The PDK used here is IHP SG13G2 with a modified .lib file: the timing, capacitance and power values were changed, while the .lef, .gds and wire RC files are unchanged. All results below are for the modified .lib, and differ from what the original PDK gives.

`config.mk`:
```
export PLATFORM = ihp-sg13g2
export DESIGN_NAME = downhole_link_ctrl
export DESIGN_NICKNAME = d
export VERILOG_FILES = /design/src/rtl/downhole_link_ctrl.sv
export SDC_FILE = /design/constraint.sdc
export NUM_CORES = 1
export LEC_CHECK = 0
export ABC_AREA = 1
export BUFFER_PORTS_ARGS = -buffer_cell sg13g2_buf_2
export CORE_AREA = 20 20 108 111
export DETAILED_ROUTE_END_ITERATION = 8
export DIE_AREA = 0 0 128 131
export LIB_FILES = /design/modified/sg13g2_stdcell_typ_1p20V_25C.lib
export PLACE_DENSITY = 0.83
export SLEW_MARGIN = 20
export SYNTH_ARGS = -nofsm -noshare
export SYNTH_HDL_FRONTEND = slang
export SYNTH_SLANG_ARGS = --single-unit
```
`constraint.sdc`:
```
create_clock -name Clk10MHz -period 1.6 [get_ports Clk10MHz]
set_clock_uncertainty 0.05 [all_clocks]
set_input_delay 0.08 -clock Clk10MHz [delete_from_list [all_inputs] [get_ports Clk10MHz]]
set_output_delay 0.08 -clock Clk10MHz [all_outputs]
set_load 0.05 [all_outputs]
```
`src/rtl/downhole_link_ctrl.sv`:
```
// downhole_link_ctrl: serdes link bring-up (power-up, sync burst, head/tail handshake) and data path.
// Optional WAIT_HEAD give-up timer is enabled by defining WAIT_HEAD_TIMEOUT_EN.
module downhole_link_ctrl #(
  parameter int unsigned SYNC_CYCLES = 1024,
  parameter int unsigned HEAD_CNT    = 8,
  parameter logic [9:0]  HEAD_WORD   = 10'h0FA,
  parameter logic [9:0]  TAIL_WORD   = 10'h0F9,
  parameter logic [15:0] TIMEOUT     = 16'hFFFF
) (
  input  logic       Clk10MHz,
  input  logic       nRst,
  input  logic       DnSig_nLock,
  input  logic [9:0] DnSig_ROut,
  input  logic       TxDataEn,
  input  logic [9:0] TxData,
  output logic [9:0] UpSig_Din,
  output logic       UpSig_DEn,
  output logic       UpSig_nPWRDN,
  output logic       UpSig_Sync1,
  output logic       DlDataOutEn,
  output logic [9:0] DlDataOut,
  output logic       sync_success
);

  localparam int unsigned PWRUP_CYCLES = 16;
  localparam int unsigned TAIL_CYCLES  = 4;
  localparam int unsigned LOSS_CYCLES  = 8;
  localparam int unsigned CNT_MAX      = (SYNC_CYCLES > PWRUP_CYCLES) ? SYNC_CYCLES : PWRUP_CYCLES;
  localparam int unsigned CNT_W        = $clog2(CNT_MAX) + 1;
  localparam int unsigned HC_W         = $clog2(HEAD_CNT + 1);

  typedef enum logic [2:0] {
    IDLE, PWRUP, TXSYNC, WAIT_HEAD, SEND_TAIL, LINKED
  } state_e;

  state_e            state_q, state_d;
  logic [CNT_W-1:0]  cnt_q, cnt_d;
  logic [HC_W-1:0]   head_q, head_d;
  logic [2:0]        lock_q, lock_d;
`ifdef WAIT_HEAD_TIMEOUT_EN
  logic [15:0]       to_q, to_d;
`endif

  logic [9:0] din_q, din_d;
  logic       den_q, den_d;
  logic       pwr_q, pwr_d;
  logic       sync_q, sync_d;
  logic       dlen_q, dlen_d;
  logic [9:0] dl_q, dl_d;
  logic       succ_q, succ_d;

  logic head_hit, head_done;
  assign head_hit  = !DnSig_nLock && (DnSig_ROut == HEAD_WORD);
  assign head_done = head_hit && (head_q == HC_W'(HEAD_CNT - 1));

  always_comb begin
    state_d = state_q;
    cnt_d   = '0;
    head_d  = '0;
    lock_d  = '0;
`ifdef WAIT_HEAD_TIMEOUT_EN
    to_d    = '0;
`endif
    case (state_q)
      IDLE: state_d = PWRUP;
      PWRUP: begin
        if (cnt_q == CNT_W'(PWRUP_CYCLES - 1)) state_d = TXSYNC;
        else cnt_d = cnt_q + 1'b1;
      end
      TXSYNC: begin
        if (cnt_q == CNT_W'(SYNC_CYCLES - 1)) state_d = WAIT_HEAD;
        else cnt_d = cnt_q + 1'b1;
      end
      WAIT_HEAD: begin
        head_d = head_hit ? head_q + 1'b1 : '0;
        // A completed head run takes priority over a coincident timeout.
        if (head_done) state_d = SEND_TAIL;
`ifdef WAIT_HEAD_TIMEOUT_EN
        else if (to_q == TIMEOUT - 16'd1) state_d = TXSYNC;
        to_d = to_q + 16'd1;
`endif
      end
      SEND_TAIL: begin
        if (cnt_q == CNT_W'(TAIL_CYCLES - 1)) state_d = LINKED;
        else cnt_d = cnt_q + 1'b1;
      end
      LINKED: begin
        if (DnSig_nLock) begin
          if (lock_q == 3'(LOSS_CYCLES - 1)) state_d = TXSYNC;
          else lock_d = lock_q + 1'b1;
        end
      end
      default: state_d = IDLE;
    endcase

    // Outputs are registered from the next state so they change on the transition edge.
    din_d  = '0;
    den_d  = 1'b0;
    pwr_d  = 1'b0;
    sync_d = 1'b0;
    dlen_d = 1'b0;
    dl_d   = dl_q;
    succ_d = 1'b0;
    case (state_d)
      PWRUP: pwr_d = 1'b1;
      TXSYNC: begin
        pwr_d  = 1'b1;
        sync_d = 1'b1;
        den_d  = 1'b1;
      end
      WAIT_HEAD: begin
        pwr_d = 1'b1;
        den_d = 1'b1;
        din_d = HEAD_WORD;
      end
      SEND_TAIL: begin
        pwr_d = 1'b1;
        den_d = 1'b1;
        din_d = TAIL_WORD;
      end
      LINKED: begin
        pwr_d  = 1'b1;
        den_d  = 1'b1;
        din_d  = TxDataEn ? TxData : HEAD_WORD;
        dlen_d = 1'b1;
        dl_d   = DnSig_ROut;
        succ_d = 1'b1;
      end
      default: ;
    endcase
  end

  always_ff @(posedge Clk10MHz or negedge nRst) begin
    if (!nRst) begin
      state_q <= IDLE;
      cnt_q   <= '0;
      head_q  <= '0;
      lock_q  <= '0;
`ifdef WAIT_HEAD_TIMEOUT_EN
      to_q    <= '0;
`endif
      din_q   <= '0;
      den_q   <= 1'b0;
      pwr_q   <= 1'b0;
      sync_q  <= 1'b0;
      dlen_q  <= 1'b0;
      dl_q    <= '0;
      succ_q  <= 1'b0;
    end else begin
      state_q <= state_d;
      cnt_q   <= cnt_d;
      head_q  <= head_d;
      lock_q  <= lock_d;
`ifdef WAIT_HEAD_TIMEOUT_EN
      to_q    <= to_d;
`endif
      din_q   <= din_d;
      den_q   <= den_d;
      pwr_q   <= pwr_d;
      sync_q  <= sync_d;
      dlen_q  <= dlen_d;
      dl_q    <= dl_d;
      succ_q  <= succ_d;
    end
  end

  assign UpSig_Din    = din_q;
  assign UpSig_DEn    = den_q;
  assign UpSig_nPWRDN = pwr_q;
  assign UpSig_Sync1  = sync_q;
  assign DlDataOutEn  = dlen_q;
  assign DlDataOut    = dl_q;
  assign sync_success = succ_q;

endmodule

```
`ihp-sg13g2_excerpts/config.mk`:
```
# Some lines of ihp-sg13g2/config.mk
# The design's config.mk overrides what is set with ?=.
export DONT_USE_CELLS += \
sg13g2_lgcp_1 \
sg13g2_sighold \
sg13g2_slgcp_1 \
sg13g2_dfrbp_2
export MIN_ROUTING_LAYER    ?= Metal2
export MAX_ROUTING_LAYER    ?= Metal5
```
`ihp-sg13g2_excerpts/tech.lef`:
```
# Some lines of ihp-sg13g2/lef/sg13g2_tech.lef
LAYER Metal1
  TYPE ROUTING ;
  DIRECTION HORIZONTAL ;
  PITCH 0.42 ;
  WIDTH 0.16 ;
END Metal1
LAYER Metal2
  TYPE ROUTING ;
  DIRECTION VERTICAL ;
  PITCH 0.48 ;
  WIDTH 0.20 ;
END Metal2
LAYER Metal3
  TYPE ROUTING ;
  DIRECTION HORIZONTAL ;
  PITCH 0.42 ;
  WIDTH 0.20 ;
END Metal3
LAYER Metal4
  TYPE ROUTING ;
  DIRECTION VERTICAL ;
  PITCH 0.48 ;
  WIDTH 0.20 ;
END Metal4
LAYER Metal5
  TYPE ROUTING ;
  DIRECTION HORIZONTAL ;
  PITCH 0.42 ;
  WIDTH 0.20 ;
END Metal5
# Some lines of ihp-sg13g2/lef/sg13g2_stdcell.lef
SITE CoreSite
  CLASS CORE ;
  SIZE 0.48 BY 3.78 ;
END CoreSite
```
`ihp-sg13g2_excerpts/setRC.tcl`:
```
# Some lines of ihp-sg13g2/setRC.tcl
# kohm/um and pF/um, for estimates until the routed wires are extracted.
set_layer_rc -layer Metal2 -resistance 2.53519E-03 -capacitance 1.69121E-04
set_layer_rc -layer Metal3 -resistance 1.54329E-03 -capacitance 1.82832E-04
set_layer_rc -layer Metal4 -resistance 6.31424E-04 -capacitance 1.66454E-04
set_layer_rc -layer Metal5 -resistance 6.84051E-04 -capacitance 8.57431E-05
set_wire_rc -signal -resistance 2.07259E-03 -capacitance 1.73072E-04
set_wire_rc -clock -resistance 2.48603E-03 -capacitance 1.44812E-04
```
`ihp-sg13g2_excerpts/modified/cells.lib`:
```
/* modified .lib: these are not the original PDK's values */
/* An excerpt, not the whole library; the values are the modified ones that the flow read. It holds,
   for a selection of cell families, the type with the most instances after synthesis (run 1). Some
   cells of the worst setup path after layout (run 1) are included. Some of that path's arcs have
   their delay table, with only the index points near the path's slews and loads. Of an arc's
   conditions, only those that set its delay on the path are kept. Further tables are examples, with
   their first few index points only. Other cells, attributes and tables are omitted. */
/* /design/modified/sg13g2_stdcell_typ_1p20V_25C.lib (modified) */
library (sg13g2_stdcell_typ_1p20V_25C) {
  delay_model : table_lookup;
  capacitive_load_unit (1,pf);
  leakage_power_unit : "1pW";
  time_unit : "1ns";
  voltage_unit : "1V";
  input_threshold_pct_fall : 50;
  input_threshold_pct_rise : 50;
  nom_voltage : 1.2;
  output_threshold_pct_fall : 50;
  output_threshold_pct_rise : 50;
  slew_lower_threshold_pct_fall : 20;
  slew_lower_threshold_pct_rise : 20;
  slew_upper_threshold_pct_fall : 80;
  slew_upper_threshold_pct_rise : 80;
  power_lut_template (POWER_7x7ds1) {
    variable_1 : input_transition_time;
    variable_2 : total_output_net_capacitance;
  }
  lu_table_template (TIMING_DELAY_7x7ds1) {
    variable_1 : input_net_transition;
    variable_2 : total_output_net_capacitance;
  }
  power_lut_template (passive_POWER_7x1ds1) {
    variable_1 : input_transition_time;
  }
  cell (sg13g2_a21oi_1) {
    area : 9.072;
    cell_leakage_power : 138.517;
    pin (Y) {
      direction : "output";
      function : "!((A1*A2)+B1)";
      timing () {
        related_pin : "B1";
        timing_sense : negative_unate;
        timing_type : combinational;
        when : "(A1 * !A2)";
        cell_rise (TIMING_DELAY_7x7ds1) {
          index_1 ("0.0186, 0.0966, 0.174");
          index_2 ("0.001, 0.0234");
          values ( \
            "0.0349589, 0.140527", \
            "0.0564646, 0.168364", \
            "0.0695696, 0.194911" \
          );
        }
      }
    }
    pin (A1) {
      direction : "input";
      capacitance : 0.00213988;
      rise_capacitance : 0.00212;
      fall_capacitance : 0.00215976;
    }
    pin (A2) {
      direction : "input";
      capacitance : 0.00216514;
      rise_capacitance : 0.00219803;
      fall_capacitance : 0.00213224;
    }
    pin (B1) {
      direction : "input";
      capacitance : 0.00204359;
      rise_capacitance : 0.00209365;
      fall_capacitance : 0.00199353;
    }
  }
  cell (sg13g2_and3_1) {
    area : 12.7008;
    cell_leakage_power : 200.927;
    pin (X) {
      direction : "output";
      function : "(A*B*C)";
      timing () {
        related_pin : "A";
        timing_sense : positive_unate;
        timing_type : combinational;
        cell_rise (TIMING_DELAY_7x7ds1) {
          index_1 ("0.0186, 0.0966");
          index_2 ("0.001, 0.0234");
          values ( \
            "0.0503442, 0.0926845", \
            "0.068152, 0.110778" \
          );
        }
      }
    }
    pin (A) {
      direction : "input";
      capacitance : 0.0019525;
      rise_capacitance : 0.00194702;
      fall_capacitance : 0.00195798;
    }
    pin (B) {
      direction : "input";
      capacitance : 0.0019361;
      rise_capacitance : 0.00196853;
      fall_capacitance : 0.00190366;
    }
    pin (C) {
      direction : "input";
      capacitance : 0.00194231;
      rise_capacitance : 0.00198399;
      fall_capacitance : 0.00190063;
    }
  }
  cell (sg13g2_buf_1) {
    area : 7.2576;
    cell_leakage_power : 283.515;
    pin (X) {
      direction : "output";
      function : "A";
      timing () {
        related_pin : "A";
        timing_sense : positive_unate;
        timing_type : combinational;
        cell_rise (TIMING_DELAY_7x7ds1) {
          index_1 ("0.0966, 0.174, 0.3294");
          index_2 ("0.0234, 0.039");
          values ( \
            "0.0999828, 0.129226", \
            "0.114422, 0.14361", \
            "0.135812, 0.164945" \
          );
        }
      }
    }
    pin (A) {
      direction : "input";
      capacitance : 0.00203705;
      rise_capacitance : 0.00206346;
      fall_capacitance : 0.00201065;
    }
  }
  cell (sg13g2_dfrbpq_1) {
    area : 48.9888;
    cell_leakage_power : 653.46;
    pin (Q) {
      direction : "output";
      function : "IQ";
      timing () {
        related_pin : "CLK";
        timing_sense : non_unate;
        timing_type : rising_edge;
        cell_rise (TIMING_DELAY_7x7ds1) {
          index_1 ("0.0186, 0.0966");
          index_2 ("0.001, 0.0234, 0.039");
          values ( \
            "0.117234, 0.166167, 0.198654", \
            "0.145412, 0.194776, 0.227351" \
          );
        }
      }
    }
    pin (CLK) {
      direction : "input";
      capacitance : 0.00196647;
      rise_capacitance : 0.00210824;
      fall_capacitance : 0.00180108;
      internal_power () {
        rise_power (passive_POWER_7x1ds1) {
          index_1 ("0.0186, 0.0966, 0.174");
          values ( \
            "0.0086165, 0.00831519, 0.00833578" \
          );
        }
      }
    }
    pin (D) {
      direction : "input";
      capacitance : 0.00100793;
      rise_capacitance : 0.00100077;
      fall_capacitance : 0.0010151;
    }
    pin (RESET_B) {
      direction : "input";
      capacitance : 0.00361153;
      rise_capacitance : 0.00361858;
      fall_capacitance : 0.00360565;
    }
    ff (IQ,IQN) {
      clear : "RESET_B'";
      clocked_on : "CLK";
      next_state : "D";
    }
  }
  cell (sg13g2_inv_1) {
    area : 5.4432;
    cell_leakage_power : 145.537;
    pin (Y) {
      direction : "output";
      function : "!(A)";
      timing () {
        related_pin : "A";
        timing_sense : negative_unate;
        timing_type : combinational;
        cell_fall (TIMING_DELAY_7x7ds1) {
          index_1 ("0.0186, 0.0966, 0.174");
          index_2 ("0.001, 0.0234");
          values ( \
            "0.0155094, 0.0562756", \
            "0.0309537, 0.091923", \
            "0.0393173, 0.118478" \
          );
        }
      }
      internal_power () {
        related_pin : "A";
        rise_power (POWER_7x7ds1) {
          index_1 ("0.0186, 0.0966, 0.174");
          index_2 ("0.001, 0.0234");
          values ( \
            "0.00112359, 0.00144487", \
            "0.00112326, 0.00126603", \
            "0.00125904, 0.00122481" \
          );
        }
      }
    }
    pin (A) {
      direction : "input";
      capacitance : 0.00260938;
      rise_capacitance : 0.00265647;
      fall_capacitance : 0.0025623;
    }
  }
  cell (sg13g2_mux2_1) {
    area : 18.144;
    cell_leakage_power : 401.533;
    pin (X) {
      direction : "output";
      function : "(!S*A0)+(S*A1)";
      timing () {
        related_pin : "A0";
        timing_sense : positive_unate;
        timing_type : combinational;
        cell_rise (TIMING_DELAY_7x7ds1) {
          index_1 ("0.0186, 0.0966");
          index_2 ("0.001, 0.0234");
          values ( \
            "0.0575442, 0.108982", \
            "0.0834113, 0.135091" \
          );
        }
      }
    }
    pin (A0) {
      direction : "input";
      capacitance : 0.00236347;
      rise_capacitance : 0.00239956;
      fall_capacitance : 0.00232737;
    }
    pin (A1) {
      direction : "input";
      capacitance : 0.00245192;
      rise_capacitance : 0.00248787;
      fall_capacitance : 0.00241597;
    }
    pin (S) {
      direction : "input";
      capacitance : 0.00429276;
      rise_capacitance : 0.0043321;
      fall_capacitance : 0.00425343;
    }
  }
  cell (sg13g2_nand2_1) {
    area : 7.2576;
    cell_leakage_power : 95.0574;
    pin (Y) {
      direction : "output";
      function : "!(A*B)";
      timing () {
        related_pin : "A";
        timing_sense : negative_unate;
        timing_type : combinational;
        cell_rise (TIMING_DELAY_7x7ds1) {
          index_1 ("0.0186, 0.0966, 0.174");
          index_2 ("0.001, 0.0234, 0.039");
          values ( \
            "0.01772, 0.067751, 0.101475", \
            "0.0340904, 0.10102, 0.135947", \
            "0.0422599, 0.12738, 0.166479" \
          );
        }
      }
    }
    pin (A) {
      direction : "input";
      capacitance : 0.00193357;
      rise_capacitance : 0.00196152;
      fall_capacitance : 0.00190563;
    }
    pin (B) {
      direction : "input";
      capacitance : 0.00199534;
      rise_capacitance : 0.00207434;
      fall_capacitance : 0.00191633;
    }
  }
  cell (sg13g2_nor2_1) {
    area : 7.2576;
    cell_leakage_power : 112.776;
    pin (Y) {
      direction : "output";
      function : "!(A+B)";
      timing () {
        related_pin : "B";
        timing_sense : negative_unate;
        timing_type : combinational;
        cell_fall (TIMING_DELAY_7x7ds1) {
          index_1 ("0.0186, 0.0966");
          index_2 ("0.001, 0.0234");
          values ( \
            "0.0131632, 0.0442444", \
            "0.0259179, 0.0718686" \
          );
        }
      }
      internal_power () {
        related_pin : "B";
        rise_power (POWER_7x7ds1) {
          index_1 ("0.0186, 0.0966");
          index_2 ("0.001, 0.0234");
          values ( \
            "0.00126675, 0.00150368", \
            "0.00121944, 0.00136004" \
          );
        }
      }
    }
    pin (A) {
      direction : "input";
      capacitance : 0.00234132;
      rise_capacitance : 0.00231938;
      fall_capacitance : 0.00236327;
    }
    pin (B) {
      direction : "input";
      capacitance : 0.00224768;
      rise_capacitance : 0.00230443;
      fall_capacitance : 0.00219091;
    }
  }
  cell (sg13g2_o21ai_1) {
    area : 9.072;
    cell_leakage_power : 162.099;
    pin (Y) {
      direction : "output";
      function : "!((A1+A2)*B1)";
      timing () {
        related_pin : "A1";
        timing_sense : negative_unate;
        timing_type : combinational;
        cell_rise (TIMING_DELAY_7x7ds1) {
          index_1 ("0.0186, 0.0966, 0.174");
          index_2 ("0.001, 0.0234, 0.039");
          values ( \
            "0.0574837, 0.192319, 0.284646", \
            "0.0819995, 0.220188, 0.312758", \
            "0.0979402, 0.244038, 0.336947" \
          );
        }
      }
    }
    pin (A1) {
      direction : "input";
      capacitance : 0.00236009;
      rise_capacitance : 0.00242493;
      fall_capacitance : 0.00229524;
    }
    pin (A2) {
      direction : "input";
      capacitance : 0.00233842;
      rise_capacitance : 0.00246928;
      fall_capacitance : 0.00220756;
    }
    pin (B1) {
      direction : "input";
      capacitance : 0.00224674;
      rise_capacitance : 0.00230973;
      fall_capacitance : 0.00218375;
    }
  }
}
```
The following results are with the modified .lib, not the original.
### Cells and area after synthesis (run 1), for the excerpt's cell types

Cells by type
* dfrbpq_1: number 45, area of all instances 2204.5 sq um
* nor2_1: number 34, area of all instances 246.8 sq um
* inv_1: number 28, area of all instances 152.4 sq um
* nand2_1: number 15, area of all instances 108.9 sq um
* a21oi_1: number 10, area of all instances 90.7 sq um
* o21ai_1: number 8, area of all instances 72.6 sq um
* mux2_1: number 4, area of all instances 72.6 sq um
* and3_1: number 3, area of all instances 38.1 sq um
* buf_1: number 3, area of all instances 21.8 sq um
* other types (13): number 55, area of all instances 562.5 sq um
* total: number 205, area of all instances 3570.7 sq um

### Worst setup path after layout (run 1), arc by arc

With extracted wires. A load is pins plus wire; the timer also models wire resistance, so a delay can differ from the table's value at that load.

* path type: register to register
* clock arrival at the launching flip-flop: 0.1355 ns

Arc by arc
* dfrbpq_1: arc CLK -> Q, edges rise -> rise, input wire delay 0.0000 ns, input slew 0.0260 ns, fanout 6, output load 0.0187 pF, arc delay 0.1585 ns
* inv_1: arc A -> Y, edges rise -> fall, input wire delay 0.0001 ns, input slew 0.0627 ns, fanout 2, output load 0.0093 pF, arc delay 0.0435 ns
* nor3_2: arc B -> Y, edges fall -> rise, input wire delay 0.0001 ns, input slew 0.0326 ns, fanout 3, output load 0.0096 pF, arc delay 0.0646 ns
* inv_1: arc A -> Y, edges rise -> fall, input wire delay 0.0001 ns, input slew 0.0576 ns, fanout 1, output load 0.0027 pF, arc delay 0.0270 ns
* a21oi_1: arc B1 -> Y, edges fall -> rise, input wire delay 0.0000 ns, input slew 0.0172 ns, fanout 2, output load 0.0061 pF, arc delay 0.0586 ns
* nor2_1: arc B -> Y, edges rise -> fall, input wire delay 0.0000 ns, input slew 0.0592 ns, fanout 2, output load 0.0087 pF, arc delay 0.0331 ns
* nor2_1: arc A -> Y, edges fall -> rise, input wire delay 0.0001 ns, input slew 0.0300 ns, fanout 8, output load 0.0290 pF, arc delay 0.1254 ns
* buf_1: arc A -> X, edges rise -> rise, input wire delay 0.0006 ns, input slew 0.1494 ns, fanout 8, output load 0.0277 pF, arc delay 0.1177 ns
* and3_1: arc A -> X, edges rise -> rise, input wire delay 0.0003 ns, input slew 0.0800 ns, fanout 1, output load 0.0044 pF, arc delay 0.0709 ns
* dlygate4sd3_1: arc A -> X, edges rise -> rise, input wire delay 0.0000 ns, input slew 0.0212 ns, fanout 1, output load 0.0052 pF, arc delay 0.2419 ns

* arrival time: 1.0780 ns
* required time: 1.5987 ns
* slack: 0.5207 ns

The following results are with the modified .lib, not the original.
==> metrics, run 1 <==
yosys warns 1; number of global-route vias before repair 1547; Post-CTS Hold Fix Bufs 5; placed instance count 259; width of the die 128 um; Slew @ Worst Pin 0.164 ns; Tcrit/Tclk final 67.5%; Avg Inst Size Synth 17.4 um^2; Area Growth Syn to Fin 19.8%; Final min period 1.08 ns; Slew HR 93.4%; die area 16800 um^2; PD cells 369 nW/um^2; fin nets 299; fin cells 276; biggest area consumer among synthesized cells dfrbpq_1; worst hold path class in2reg; hold_ws 0.0143 ns; initial antenna violation count 0; final hold viol count 0; Critical Path RT 1.60 ns; Seq cells post-synth 45; register area share after synthesis 61.7%; WP data arrival 1.08 ns; All-Layer GR Usage 5.39%; leakage power 382 nW; ant diodes 0; DP Area 4040 um^2; Tap Cells 0; max-cap viol count 0; Pre-antenna DRT Iters 4; CTS buffer count 9; largest net degree at the start of global routing 9; Post-CTS Setup Bufs 0; reg-to-reg startpoint state_q[2]$_DFF_PN0_; first-pass GRT wire length 9980 um; Iter 0 DRT Violations 88; Max Buffers Root-to-Sink 2; worst-skew pair later-pin latency 0.14 ns; main area contributors after synthesis dfrbpq_1 62%, nor2_1 6.9%, nor3_1 5.6%; pre-CTS WS 0.581 ns; Core ar. 7640 um^2; final worst setup slack 0.521 ns; min-delay src TxDataEn; PortBufs 48; CTS tree done; via count 1593; Cells after Synth 205; final slew viol count 0; final non-filler cell area 4280 um^2; H-tree depth 3; Total Power 1.58 mW; most common cell after layout, fill and taps aside buf_2; Syn Std Cell Area 3570 um^2; Final setup viols 0; status complete, no violations; area share of the largest cell type after synthesis 61.7%; Vias/cell 5.77; Post-Route Utilization 56.0%; unique cell type count in the Yosys netlist 22; Final Wtd Congestion 0.510; Max Fanout on Critical Path 8; hpwl dp 5060 um; GRT overflow 0; commonest cells after routing, fill and taps aside 48 x buf_2, 45 x dfrbpq_1, 34 x nor2_1; Placement Rows 23; Clock Pin Slew Worst Setup and Hold Paths 0.03 ns; CP Capture Type flop; WL final 6480 um; syn_nets 229; setup tns final 0 ns; clk sinks 45; routed len/inst 23.5 um; PostCTS Resize Cnt 0; antenna-violating nets left 0; proportion of layout cells with a drive suffix above 1 24.6%; Max IR drop VDD 2.45 mV; CP Class reg2reg; buffer type at the clock tree root buf_4; Ports 49; DR DRC count 0; Worst setup SP type flop; Max Fclk 927 MHz; max-fanout violation count 0; CP startpoint state_q[2]$_DFF_PN0_; die height 131 um; Initial Util 46.8%; RSZ-0062 raised after global routing false
==> kinds of logic after synthesis <==
logic type	after synthesis	synth area share, %
flops	45	61.7
mux	4	2.03
simple gates	104	25.6
buf+inv	32	5.28
compound gates	20	5.39
==> path summary, 6_finish.rpt <==
kind | endpoint | slack (ns) | cells past startpoint
worst max-delay path | UpSig_Din[9]$_DFF_PN0_ | 0.52 | 9
worst min-delay path | UpSig_Din[8]$_DFF_PN0_ | 0.01 | 2
worst max register to register | UpSig_Din[9]$_DFF_PN0_ | 0.52 | 9
worst min register to register | lock_q[0]$_DFF_PN0_ | 0.13 | 1
max in group asynchronous | DlDataOut[6]$_DFFE_PN0P_ | 1.06 | 4
min in group asynchronous | UpSig_Din[7]$_DFF_PN0_ | 0.04 | 1
==> cell usage after synthesis (all sizes together) <==
cell    count
a21oi      11
nor4        4
and2        2
o21ai       8
a221oi      1
nor2b       5
nor3       25
nor2       34
buf         4
mux2        4
inv        28
and3        3
nand3       8
nand2      20
dfrbpq     45
nand2b      3
==> cell type report <==
class	instances	area, um^2
Clock buffer	12	152
Multi-Input combinational cell	128	1180
Fill cell	411	3360
Sequential cell	45	2200
Timing Repair Buffer	63	590
Inverter	28	152
==> sequential cells by signal, summed over array words and instances, names as in the netlist <==
register	cells
UpSig_Sync1	1
UpSig_DEn	1
lock_q	3
DlDataOut	10
UpSig_nPWRDN	1
state_q	3
sync_success	1
UpSig_Din	10
head_q	4
cnt_q	11
==> metal layers <==
layer   vias up  wire [um]  GRT usage, %  part of all wire (%)
Metal4        0        166             0                   2.6
Metal3       33       2400          7.41                    37
Metal5        -          0             0                     0
Metal1      847          -             -                     -
Metal2      713       3920          14.9                    60
==> where the power goes <==
group / internal, mW / switching (mW)
clock: 0.130 / 0.204
sequential: 1.17 / 0.00387
combinational: 0.0197 / 0.0484
==> worst max-delay path: stages, from the launching register on <==
cell and delay, ns:
dfrbpq_1 0.16, inv_1 0.04, nor3_2 0.06, inv_1 0.03, a21oi_1 0.06, nor2_1 0.03
nor2_1 0.13, buf_1 0.12, and3_1 0.07, dlygate4sd3_1 0.24
Note: power is estimated with default switching activity, not from simulation.
==> inputs of run 2 (changes only) <==
PLACE_DENSITY = 0.86   (was 0.83)
clock period = 0.97 ns   (was 1.6 ns; I/O delays follow)
The following results are with the modified .lib, not the original.
==> run 2 against run 1 <==
Against the previous run: cell area up 7.4%; sequential share of layout area down 3.5 points; largest cell class unchanged; highest routed layer is now Metal5; global-route usage up 0.66 points; clock power up 68%; worst setup slack worse by 0.49 ns; critical path type is now in2reg; non-clock buffer count up 23; final cell count up 8.3%; via count up 11%; critical path depth down 1.
==> metrics, run 2 (synthesized netlist as in run 1, its figures left out) <==
leakage power 376 nW (-1.5%); Worst setup SP type input port; fin cells 299 (+8.3%); Placement Rows 23 (unchanged); Pre-antenna DRT Iters 4 (unchanged); buffer type at the clock tree root buf_4; commonest cells after routing, fill and taps aside 50 x buf_2, 45 x dfrbpq_1, 34 x nor2_1; final slew viol count 0 (unchanged); CP startpoint DnSig_nLock; RSZ-0062 raised after global routing false; max-cap viol count 0 (unchanged); width of the die 128 um (unchanged); Area Growth Syn to Fin 28.6%; first-pass GRT wire length 10900 um (+9.6%); Iter 0 DRT Violations 85 (-3.4%); WL final 7540 um (+16%); Max Fanout on Critical Path 6 (-2); proportion of layout cells with a drive suffix above 1 23.4% (-1.2 points); Core ar. 7640 um^2 (unchanged); ant diodes 0 (unchanged); Clock Pin Slew Worst Setup and Hold Paths 0.02 ns (about the same); CTS tree done; H-tree depth 3 (unchanged); Tcrit/Tclk final 96.6%; placed instance count 264 (+1.9%); Tap Cells 0 (unchanged); CP Capture Type flop; antenna-violating nets left 0 (unchanged); largest net degree at the start of global routing 9 (unchanged); Max Fclk 1070 MHz; min-delay src TxData[4]; GRT overflow 0 (unchanged); PortBufs 48 (unchanged); pre-CTS WS 0.134 ns (-0.447 ns); initial antenna violation count 0 (unchanged); max-fanout violation count 0 (unchanged); Final min period 0.937 ns; WP data arrival 0.94 ns (-0.14 ns); die height 131 um (unchanged); Final Wtd Congestion 0.516 (+1.3%); Fill cells 369 (-10%); Slew @ Worst Pin 0.168 ns (+0.00315 ns); routed len/inst 25.2 um (+7.3%); setup tns final 0 ns (unchanged); Max Buffers Root-to-Sink 2 (unchanged); worst-skew pair later-pin latency 0.15 ns (about the same); reg-to-reg startpoint state_q[2]$_DFF_PN0_; final hold viol count 0 (unchanged); hold_ws 0.0172 ns (+0.00290 ns); hpwl dp 4960 um (-2.0%); largest reg by FF count cnt_q; PD cells 576 nW/um^2 (+56%); fin nets 322 (+7.7%); die area 16800 um^2 (unchanged); DR DRC count 0 (unchanged); Initial Util 46.8% (unchanged); Slew HR 93.3% (-0.13 points); worst hold path class in2reg; Max IR drop VDD 3.57 mV (+46%); via count 1763 (+11%); most common cell after layout, fill and taps aside buf_2; CP Class in2reg; clk sinks 45 (unchanged); final worst setup slack 0.0332 ns (-0.488 ns); number of global-route vias before repair 1709 (+10%); status complete, no violations; All-Layer GR Usage 6.05% (+0.66 points); flip-flop count of the largest register after layout 11 (unchanged); Critical Path RT 0.97 ns (-0.63 ns); CTS buffer count 9 (unchanged); Ports 49 (unchanged); Vias/cell 5.90 (+2.2%); Final setup viols 0 (unchanged)
## run 2: final timing paths
kind | endpoint | slack, ns | cells past startpoint
worst max-delay path | UpSig_Din[4]$_DFF_PN0_ | 0.03 | 8
worst min-delay path | UpSig_Din[4]$_DFF_PN0_ | 0.02 | 3
worst max register to register | UpSig_Din[1]$_DFF_PN0_ | 0.05 | 10
worst min register to register | lock_q[0]$_DFF_PN0_ | 0.13 | 1
max in group asynchronous | head_q[0]$_DFF_PN0_ | 0.35 | 4
min in group asynchronous | UpSig_Din[8]$_DFF_PN0_ | 0.24 | 2
## run 2: worst max-delay path, stage by stage
cell           delay [ns]
dlygate4sd3_1        0.25
buf_2                0.06
nor4_1               0.11
nand3_1              0.09
nand2b_2             0.09
o21ai_1              0.16
a21oi_2              0.10
nand2_1              0.04
## run 2: through the flow
stage | power [mW] | utilization (%) | area, um^2
after floorplan | 2.00 | - | 3570
after global placement | 2.05 | 53.4 | 4080
after detailed placement | 2.06 | 53.4 | 4080
after CTS | 2.63 | 59.7 | 4560
after global routing | 2.72 | 60.1 | 4590
final | 2.65 | 60.1 | 4590
## run 2: timing repair
action / in CTS / in global routing
setup buffers: 0 / 2
endpoints found under the setup margin: 0 / 7
hold buffers: 20 / 1
resized for setup: 0 / 2
endpoints found under the hold margin: 24 / 1
## run 2: final cells by class
type	count	area, um^2	share of cell area, %
flip-flops and latches	45	2200	48.0
inverters	28	152	3.32
multi-input cells	128	1180	25.6
clock buffers	12	152	3.32
repair buffers	86	905	19.7
## run 2: report_power, final
group | switching [mW] | internal, mW
Sequential | 0.00707 | 1.93
Clock | 0.350 | 0.214
Combinational | 0.0905 | 0.0552
Total | 0.447 | 2.20
## run 2: layer usage
layer	share of wire [%]	vias to the layer above	routed length (um)	GRT usage, %
Metal1	-	890	-	-
Metal2	58	789	4400	17.0
Metal3	34	82	2540	7.58
Metal4	7.9	2	594	0.737
Metal5	0.053	-	4	0
==> inputs of run 3 (changes only) <==
SETUP_SLACK_MARGIN = 0.2   (was not set)
The following results are with the modified .lib, not the original.
==> run 3 against run 2 <==
Against the previous run: worst setup slack improved by 0.12 ns; first-iteration DRC count is 64% higher; register-to-register slack better by 0.11 ns; final cell count is 2.3% higher; global-route usage is 0.17 points higher; non-clock buffer count increased by 7; largest power group unchanged.
==> metrics, run 3 (synthesized netlist as in run 1, its figures left out) <==
number of global-route vias before repair 1768 (+3.5%); CP Class reg2reg; Fill cells 351 (-4.9%); status complete, no violations; CTS buffer count 9 (unchanged); Total Power 2.64 mW (-0.27%); final slew viol count 0 (unchanged); max incr delay on CP 0.14 ns (-0.11 ns); Tcrit/Tclk final 84.0% (-13 points); WL final 8210 um (+8.9%); routed len/inst 26.8 um (+6.4%); GRT overflow 0 (unchanged); worst-skew pair later-pin latency 0.14 ns (about the same); pre-CTS WS 0.134 ns (unchanged); flip-flop count of the largest register after layout 11 (unchanged); setup tns final 0 ns (unchanged); max-cap viol count 0 (unchanged); WP data arrival 0.82 ns (-0.12 ns); first-pass GRT wire length 11400 um (+4.0%); Slew HR 94.1% (+0.74 points); Tap Cells 0 (unchanged); Max Fanout on Critical Path 3 (-3); die height 131 um (unchanged); Metal3 usage 8.10% (+0.52 points); Final setup viols 0 (unchanged); most common cell after layout, fill and taps aside buf_2; Placement Rows 23 (unchanged); max-fanout violation count 0 (unchanged); Slew @ Worst Pin 0.149 ns (-0.0184 ns); H-tree depth 3 (unchanged); Post-Route Utilization 62.2% (+2.1 points); Pre-antenna DRT Iters 4 (unchanged); Iter 0 DRT Violations 139 (+64%); final hold viol count 0 (unchanged); largest net degree at the start of global routing 9 (unchanged); GR Metal2 Demand/Resource 17.1% (+0.11 points); Initial Util 46.8% (unchanged); ant diodes 0 (unchanged); All-Layer GR Usage 6.22% (+0.17 points); width of the die 128 um (unchanged); CP max stage cell dfrbpq_2; clk sinks 45 (unchanged); GR peak layer Metal2; initial antenna violation count 0 (unchanged); via count 1876 (+6.4%); DR DRC count 0 (unchanged); hold_ws 0.00789 ns (-0.00929 ns); CTS tree done; Critical Path, Cell by Cell nand2_2 -> nor3_2 -> nand3_1 -> nor3_2 -> nand3_1 -> nor3_1 -> nor4_2 -> nor2b_1 -> nand2_1; Final Wtd Congestion 0.516 (unchanged); antenna-violating nets left 0 (unchanged); PortBufs 48 (unchanged); RSZ-0062 raised after global routing true; worst hold path class in2reg; Core ar. 7640 um^2 (unchanged); Clock Pin Slew Worst Setup and Hold Paths 0.03 ns (about the same); routing usage on Metal4 0.737% (unchanged); DP Area 4080 um^2 (unchanged); Max IR drop VDD 10.7 mV (+200%); Max Buffers Root-to-Sink 2 (unchanged); leakage power 369 nW (-1.9%); CP Capture Type flop; Critical Path RT 0.97 ns (about the same); placed instance count 264 (unchanged); die area 16800 um^2 (unchanged); Final min period 0.815 ns (-0.122 ns); PD cells 555 nW/um^2 (-3.7%); Vias/cell 6.13 (+4.0%); Ports 49 (unchanged); buffer type at the clock tree root buf_4; commonest cells after routing, fill and taps aside 50 x buf_2, 40 x dfrbpq_1, 32 x nor2_1; fin cells 306 (+2.3%); fin nets 329 (+2.2%); final non-filler cell area 4750 um^2 (+3.5%); Max Fclk 1230 MHz (+15%); hpwl dp 4960 um (unchanged); proportion of layout cells with a drive suffix above 1 30.1% (+6.7 points); final worst setup slack 0.155 ns (+0.122 ns); Worst setup SP type flop; Area Growth Syn to Fin 33.1%; largest reg by FF count cnt_q
==> run 3: cell count changes in the layout (fill, tap and decap cells not counted), moves of 3 or more <==
cell / before / now
nand2_2: 5 / 8
buf_1: 18 / 23
dfrbpq_1: 45 / 40
nand2_1: 15 / 12
inv_2: 0 / 3
dfrbpq_2: 0 / 5
inv_1: 28 / 25
==> run 3: area by class of cell <==
type | instances | area, um^2 | share of cell area, %
Timing Repair Buffer | 93 | 987 | 20.8
Clock buffer | 12 | 152 | 3.21
Sequential cell | 45 | 2210 | 46.6
Multi-Input combinational cell | 128 | 1240 | 26.1
Inverter | 28 | 158 | 3.32
==> run 3: what timing repair did <==
item                                   4_1_cts  5_1_grt
pin swaps                                    1        6
gates resized for setup                      9       18
endpoints found under the hold margin       24        0
setup endpoints to repair                   19       27
hold buffers                                20        0
setup buffers                                2        8
==> run 3: worst max-delay path: cells and delay by family, from the launching register on <==
family	cells	cell delay, ns
AND/OR/NAND/NOR	9	0.53
flip-flops	1	0.14
==> run 3: power breakdown <==
group	internal [mW]	switching, mW
Sequential	1.93	0.00739
Combinational	0.0541	0.0902
Clock	0.214	0.341
==> run 3: final timing paths <==
| kind | cells past startpoint | slack (ns) | from | to |
|---|---|---|---|---|
| min in group asynchronous | 2 | 0.24 | nRst | UpSig_Din[0]$_DFF_PN0_ |
| max in group asynchronous | 4 | 0.36 | nRst | lock_q[0]$_DFF_PN0_ |
| worst max register to register | 9 | 0.16 | cnt_q[0]$_DFF_PN0_ | UpSig_DEn$_DFF_PN0_ |
| worst max-delay path | 9 | 0.16 | cnt_q[0]$_DFF_PN0_ | UpSig_DEn$_DFF_PN0_ |
| worst min-delay path | 3 | 0.008 | TxData[6] | UpSig_Din[6]$_DFF_PN0_ |
| worst min register to register | 1 | 0.13 | lock_q[0]$_DFF_PN0_ | lock_q[0]$_DFF_PN0_ |
==> run 3: layer usage <==
metal	vias to the layer above	share of wire (%)	routed length, um
Metal2	872	56	4640
Metal1	903	-	-
Metal3	99	34	2750
Metal5	-	0.073	6
Metal4	2	9.9	817
